### src/rtl/dilithium_pkg.sv
// -----------------------------------------------------------------------------
// dilithium_pkg
// Shared constants for the Dilithium key-generation datapath: modulus Q,
// dropped-bit count D, polynomial length N, coefficient width and the default
// number of coefficient lanes per stream beat. Also provides a clog2 helper
// that never returns zero, so single-entry counters still get a 1-bit field.
// No ports (package).
// -----------------------------------------------------------------------------
package dilithium_pkg;

    localparam int DIL_Q     = 8380417;
    localparam int DIL_D     = 13;
    localparam int DIL_N     = 256;
    localparam int COEFF_W   = 32;
    localparam int DIL_LANES = 8;

    // Width of a counter/index able to hold 0..v-1, at least one bit wide.
    function automatic int clog2_min1(input int v);
        return (v > 1) ? $clog2(v) : 1;
    endfunction

endpackage

### src/rtl/power2round_lane.sv
// -----------------------------------------------------------------------------
// power2round_lane
// Purely combinational Power2Round for one coefficient, split into two
// independent halves so the parent can put a pipeline register between them.
//   Sum half (fed from the stream input):
//     a    in   raw signed coefficient
//     ap   out  a' = a + Q when CADDQ_EN and a < 0, else a
//     sum  out  a' + 2^(D-1) - 1 (rounding sum)
//     err  out  a' outside [0, Q)
//   Shift/subtract half (fed from the registered sum-half results):
//     ap_q  in   registered a'
//     sum_q in   registered rounding sum
//     a1    out  sum_q >>> D
//     a0    out  ap_q - (a1 << D)
// -----------------------------------------------------------------------------
module power2round_lane
    import dilithium_pkg::*;
#(
    parameter int D        = DIL_D,
    parameter int Q        = DIL_Q,
    parameter int CADDQ_EN = 1
) (
    input  logic [COEFF_W-1:0] a,
    output logic [COEFF_W-1:0] ap,
    output logic [COEFF_W-1:0] sum,
    output logic               err,
    input  logic [COEFF_W-1:0] ap_q,
    input  logic [COEFF_W-1:0] sum_q,
    output logic [COEFF_W-1:0] a1,
    output logic [COEFF_W-1:0] a0
);

    localparam logic signed [COEFF_W-1:0] QS  = COEFF_W'(Q);
    localparam logic signed [COEFF_W-1:0] RND = COEFF_W'((1 << (D - 1)) - 1);

    logic signed [COEFF_W-1:0] a_s;
    logic signed [COEFF_W-1:0] ap_s;
    logic signed [COEFF_W-1:0] a1_s;

    always_comb begin
        a_s  = $signed(a);
        ap_s = ((CADDQ_EN != 0) && (a_s < 0)) ? (a_s + QS) : a_s;
        ap   = ap_s;
        sum  = ap_s + RND;
        // The range flag is informational; a1/a0 are produced regardless.
        err  = (ap_s < 0) || (ap_s >= QS);

        // Arithmetic shift keeps negative a' (CADDQ_EN=0) rounding correctly.
        a1_s = $signed(sum_q) >>> D;
        a1   = a1_s;
        a0   = ap_q - (a1_s << D);
    end

endmodule

### src/rtl/polyveck_power2round_stream.sv
// -----------------------------------------------------------------------------
// polyveck_power2round_stream
// Streaming Power2Round over a vector of K polynomials, LANES coefficients per
// beat, two register stages (sum stage, shift/subtract stage), valid/ready on
// both sides, 1 beat/cycle with no stall.
// Ports:
//   clk, rst        clock, asynchronous active-high reset
//   in_valid/ready  input handshake; in_ready = !s1_valid | stage 2 advances
//   in_data         LANES signed 32-bit coefficients, lane i at [32i+31:32i]
//   out_valid/ready output handshake; outputs hold while stalled
//   out_a1, out_a0  per-lane high / low parts, same lane order
//   out_poly        polynomial index of the output beat
//   out_last_poly   final beat of the current polynomial
//   out_last        final beat of the vector
//   out_range_err   some lane of this beat had a' outside [0, Q)
//   busy            a vector has started and its out_last is not yet accepted
// -----------------------------------------------------------------------------
module polyveck_power2round_stream
    import dilithium_pkg::*;
#(
    parameter int K        = 6,
    parameter int N        = DIL_N,
    parameter int LANES    = DIL_LANES,
    parameter int D        = DIL_D,
    parameter int Q        = DIL_Q,
    parameter int CADDQ_EN = 1,
    localparam int PW      = clog2_min1(K),
    localparam int DW      = COEFF_W * LANES
) (
    input  logic          clk,
    input  logic          rst,
    input  logic          in_valid,
    output logic          in_ready,
    input  logic [DW-1:0] in_data,
    output logic          out_valid,
    input  logic          out_ready,
    output logic [DW-1:0] out_a1,
    output logic [DW-1:0] out_a0,
    output logic [PW-1:0] out_poly,
    output logic          out_last_poly,
    output logic          out_last,
    output logic          out_range_err,
    output logic          busy
);

    localparam int NB = N / LANES;
    localparam int BW = clog2_min1(NB);

    // Input-side position counters
    logic [BW-1:0] beat_reg;
    logic [PW-1:0] poly_reg;

    // Stage 1: a', rounding sum, lane errors and position tags
    logic             s1_valid_reg;
    logic [DW-1:0]    s1_ap_reg;
    logic [DW-1:0]    s1_sum_reg;
    logic [LANES-1:0] s1_err_reg;
    logic [PW-1:0]    s1_poly_reg;
    logic             s1_last_poly_reg;
    logic             s1_last_reg;

    logic busy_reg;

    // Combinational lane results
    logic [DW-1:0]    lane_ap;
    logic [DW-1:0]    lane_sum;
    logic [LANES-1:0] lane_err;
    logic [DW-1:0]    lane_a1;
    logic [DW-1:0]    lane_a0;

    logic s2_adv;
    logic in_fire;
    logic beat_last;
    logic poly_last;

    generate
        for (genvar gi = 0; gi < LANES; gi++) begin : g_lane
            power2round_lane #(
                .D        (D),
                .Q        (Q),
                .CADDQ_EN (CADDQ_EN)
            ) u_lane (
                .a     (in_data[COEFF_W*gi +: COEFF_W]),
                .ap    (lane_ap[COEFF_W*gi +: COEFF_W]),
                .sum   (lane_sum[COEFF_W*gi +: COEFF_W]),
                .err   (lane_err[gi]),
                .ap_q  (s1_ap_reg[COEFF_W*gi +: COEFF_W]),
                .sum_q (s1_sum_reg[COEFF_W*gi +: COEFF_W]),
                .a1    (lane_a1[COEFF_W*gi +: COEFF_W]),
                .a0    (lane_a0[COEFF_W*gi +: COEFF_W])
            );
        end
    endgenerate

    // Stage 2 moves whenever it is empty or its beat is being taken; stage 1
    // therefore sees out_ready combinationally, which is what allows full
    // throughput under continuous backpressure release.
    assign s2_adv    = !out_valid || out_ready;
    assign in_ready  = !s1_valid_reg || s2_adv;
    assign in_fire   = in_valid && in_ready;
    assign beat_last = (beat_reg == BW'(NB - 1));
    assign poly_last = (poly_reg == PW'(K - 1));
    assign busy      = busy_reg;

    always_ff @(posedge clk or posedge rst) begin
        if (rst) begin
            beat_reg <= '0;
            poly_reg <= '0;
        end else if (in_fire) begin
            if (beat_last) begin
                beat_reg <= '0;
                poly_reg <= poly_last ? '0 : (poly_reg + PW'(1));
            end else begin
                beat_reg <= beat_reg + BW'(1);
            end
        end
    end

    always_ff @(posedge clk or posedge rst) begin
        if (rst) begin
            s1_valid_reg     <= 1'b0;
            s1_ap_reg        <= '0;
            s1_sum_reg       <= '0;
            s1_err_reg       <= '0;
            s1_poly_reg      <= '0;
            s1_last_poly_reg <= 1'b0;
            s1_last_reg      <= 1'b0;
        end else if (in_ready) begin
            s1_valid_reg <= in_valid;
            if (in_valid) begin
                s1_ap_reg        <= lane_ap;
                s1_sum_reg       <= lane_sum;
                s1_err_reg       <= lane_err;
                s1_poly_reg      <= poly_reg;
                s1_last_poly_reg <= beat_last;
                s1_last_reg      <= beat_last && poly_last;
            end
        end
    end

    always_ff @(posedge clk or posedge rst) begin
        if (rst) begin
            out_valid     <= 1'b0;
            out_a1        <= '0;
            out_a0        <= '0;
            out_poly      <= '0;
            out_last_poly <= 1'b0;
            out_last      <= 1'b0;
            out_range_err <= 1'b0;
        end else if (s2_adv) begin
            out_valid <= s1_valid_reg;
            if (s1_valid_reg) begin
                out_a1        <= lane_a1;
                out_a0        <= lane_a0;
                out_poly      <= s1_poly_reg;
                out_last_poly <= s1_last_poly_reg;
                out_last      <= s1_last_reg;
                out_range_err <= |s1_err_reg;
            end
        end
    end

    // A new vector starting on the same cycle its predecessor's out_last is
    // taken must leave busy set, so the start condition has priority.
    always_ff @(posedge clk or posedge rst) begin
        if (rst) begin
            busy_reg <= 1'b0;
        end else if (in_fire && (beat_reg == '0) && (poly_reg == '0)) begin
            busy_reg <= 1'b1;
        end else if (out_valid && out_ready && out_last) begin
            busy_reg <= 1'b0;
        end
    end

endmodule

### config.mk
export PLATFORM = ihp-sg13g2
export DESIGN_NAME = polyveck_power2round_stream
export DESIGN_NICKNAME = d
export VERILOG_FILES = /design/src/rtl/dilithium_pkg.sv /design/src/rtl/power2round_lane.sv /design/src/rtl/polyveck_power2round_stream.sv
export SDC_FILE = /design/constraint.sdc
export NUM_CORES = 2
export LEC_CHECK = 0
export BUFFER_PORTS_ARGS = -buffer_cell sg13g2_buf_4
export CAP_MARGIN = 20
export CORE_UTILIZATION = 40
export DETAILED_ROUTE_END_ITERATION = 10
export GPL_TIMING_DRIVEN = 0
export REMOVE_ABC_BUFFERS = 1
export SYNTH_ARGS = -nofsm -noshare
export SYNTH_HDL_FRONTEND = slang
export SYNTH_HIERARCHICAL = 1
export SYNTH_SLANG_ARGS = --single-unit
export TNS_END_PERCENT = 1
### constraint.sdc
create_clock -name clk -period 21.7 [get_ports clk]
set_clock_uncertainty 0.1 [all_clocks]
set_input_delay 4.34 -clock clk [delete_from_list [all_inputs] [get_ports clk]]
set_output_delay 4.34 -clock clk [all_outputs]
set_load 0.02 [all_outputs]
==> impl_metrics.toml <==
[cells_and_area]
final_util = 0.467
finalNonFillerCells = 5674
layout-drive-gt1-share = 0.182
area_growth_pct = 16.0
antenna_cells = 0
design_area_sq_mm = 0.111
regArea_sq_mm = 0.0465
n_fill_cell = 13183
fin_nets = 5926
multiInputGateArea_sq_mm = 0.0416

[timing]
min_period_over_period = 0.423
finalSetupViolations = 0
hold_viol = 0
rsz0062_at_grt = "false"
setup_ws_ns = 12.52
drv_slew = 0
fin_crit_ns = 9.18
maxSlewHeadroom = 0.774
worst_pin_slew_ns = 0.566
tns_ns = 0
fmax_mhz = 109
drv_fanout = 1

[placement]
gp_congestion = 0.557
dp.cells = 5496
dp_hpwl_um = 166000
place_ws_ns = 12.51
io_buffers = 780
dpl_cell_area_sq_mm = 0.103

[global_route]
grt_pass1_wl_um = 300000
gr-usage-all-layers = 0.0944
grt_pass1_vias = 38421
globalRoute.totalOverflow = 0
antenna_found_initial = 2
grt_max_degree = 17

[power_and_ir_drop]
clkPwrFrac = 0.275
leakagePower_nw = 8880
switching_share = 0.236
power_frac_seq = 0.492
combPwrFrac = 0.233
power.ir.vdd_worst_uv = 2060
p_per_area_mw_per_mm2 = 57.9
intPower_mw = 4.92
power.switching_mw = 1.52

[synthesis]
syn_area_sq_mm = 0.0961
syn_inst = 4980
yosysWarnings = 11
synth.avg_cell_area_sq_um = 19.3

[floorplanning]
core-area_sq_mm = 0.239
ioPinCount = 781
die_w_um = 525
start_util = 0.403
nWellTaps = 0
rows = 129
die_y_um = 525
die_area_sq_mm = 0.276

[clock_tree]
cts_tree = "done"
cts_buffer_depth = 4
clk_transition_reported_paths_ns = 0.02
htree_levels = 5
postCtsSetupRepairBufs = 0
post_cts_resized = 0
cts-root-buf = "buf_16"
cts_made_buffers = 168
clkLatencyLatePin_ns = 0.43
numClockSinks = 950
cts_hold_buf = 0

[worst_setup_path]
r2r_start = "s1_ap_reg[112]"
end_kind = "primary output"
start_kind = "input port"
crit_path_top_delay_cell = "buf_4"
rr_worst_depth = 13
crit_top_cell = "buf_4"
worstSetupEndpoint = "in_ready"
path_class = "input port to primary output"
crit_chain = "buf_4 -> nand3b_1 -> buf_1 -> buf_4"
r2r_end = "out_a0[127]"
required_ns = 17.26
r2r_slack_ns = 18.89
path_max_fanout = 4
cp_slowest_stage_delay_ns = 0.14
crit_start = "out_ready"
cp.arrival_ns = 4.74

[min_path]
hp-start = "beat_reg[4]"
hold_path_class = "flip-flop to flip-flop"
holdPathStages = 1

[run_status]
violations = "max-fanout violations"
status = "finished, violations left"

[drt]
drt_iter0_markers = 1706
wl_per_cell_um = 36.5
dr.pass1.iters = 5
drcViolationCount = 0
vias = 36165
via_per_inst = 6.37
routed_wl_um = 207000
antenna_left = 0

[job]
drv_cap = 0
-- per-layer routing --
metal   up-vias  global-route usage  wire length (um)
Metal1    18687                   -                 -
Metal2    16987               0.212            103000
Metal3      485               0.168            101000
Metal4        6            0.000314              2940
Metal5        -                   0                20
-- how the worst min path moves through the flow --
stage	to
after CTS	out_a0[104]
after detailed placement	beat_reg[4]
final	beat_reg[4]
after floorplan	beat_reg[4]
after global placement	out_valid
after global routing	out_a0[104]
-- layout by cell type, fill, tap and decap left out --
master,instances
a21oi_1,104
buf_16,177
dfrbpq_1,950
nor2_1,202
inv_2,1
nor2b_1,113
nand3_1,101
nor3_1,80
a21oi_2,8
buf_1,364
nor4_1,59
nand2b_2,8
and3_1,10
nor2_2,24
a22oi_1,32
xor2_1,208
inv_1,243
and4_1,32
and2_1,49
nor3_2,16
a221oi_1,40
nand3b_1,10
or4_1,40
o21ai_1,187
or2_1,56
a21o_1,33
nand4_1,66
nand2b_1,115
nand2_1,157
mux2_1,947
buf_4,780
nor4_2,8
and2_2,8
xnor2_1,446
-- stage by stage --
stage          hold WS (ns)  power [mW]
2_1_floorplan         0.169        4.59
3_3_place_gp          0.179        5.62
3_5_place_dp          0.185        4.71
4_1_cts               0.175        6.49
5_1_grt               0.194        6.70
6_report              0.192        6.45
-- power groups by stage --
| stage | clock, mW | combinational (mW) | sequential [mW] |
|---|---|---|---|
| detailed placement | 0 | 1.52 | 3.19 |
| finish | 1.78 | 1.50 | 3.17 |
| floorplan | 0 | 1.12 | 3.47 |
| CTS | 1.79 | 1.53 | 3.18 |
| global route | 1.86 | 1.62 | 3.22 |
| global placement | 0 | 2.18 | 3.43 |
-- cell type report --
class | count | share of cell area
Multi-Input combinational cell | 3159 | 0.373
Timing Repair Buffer | 1144 | 0.125
Sequential cell | 950 | 0.418
Inverter | 243 | 0.0119
Clock buffer | 177 | 0.0720
Clock inverter | 1 | 0.0000651
-- critical path: cells and delay by family --
kind	cells	cell delay, ns
buffers and inverters	3	0.34
and+or+nand+nor	1	0.06
Note: power is estimated with default switching activity, not from simulation.
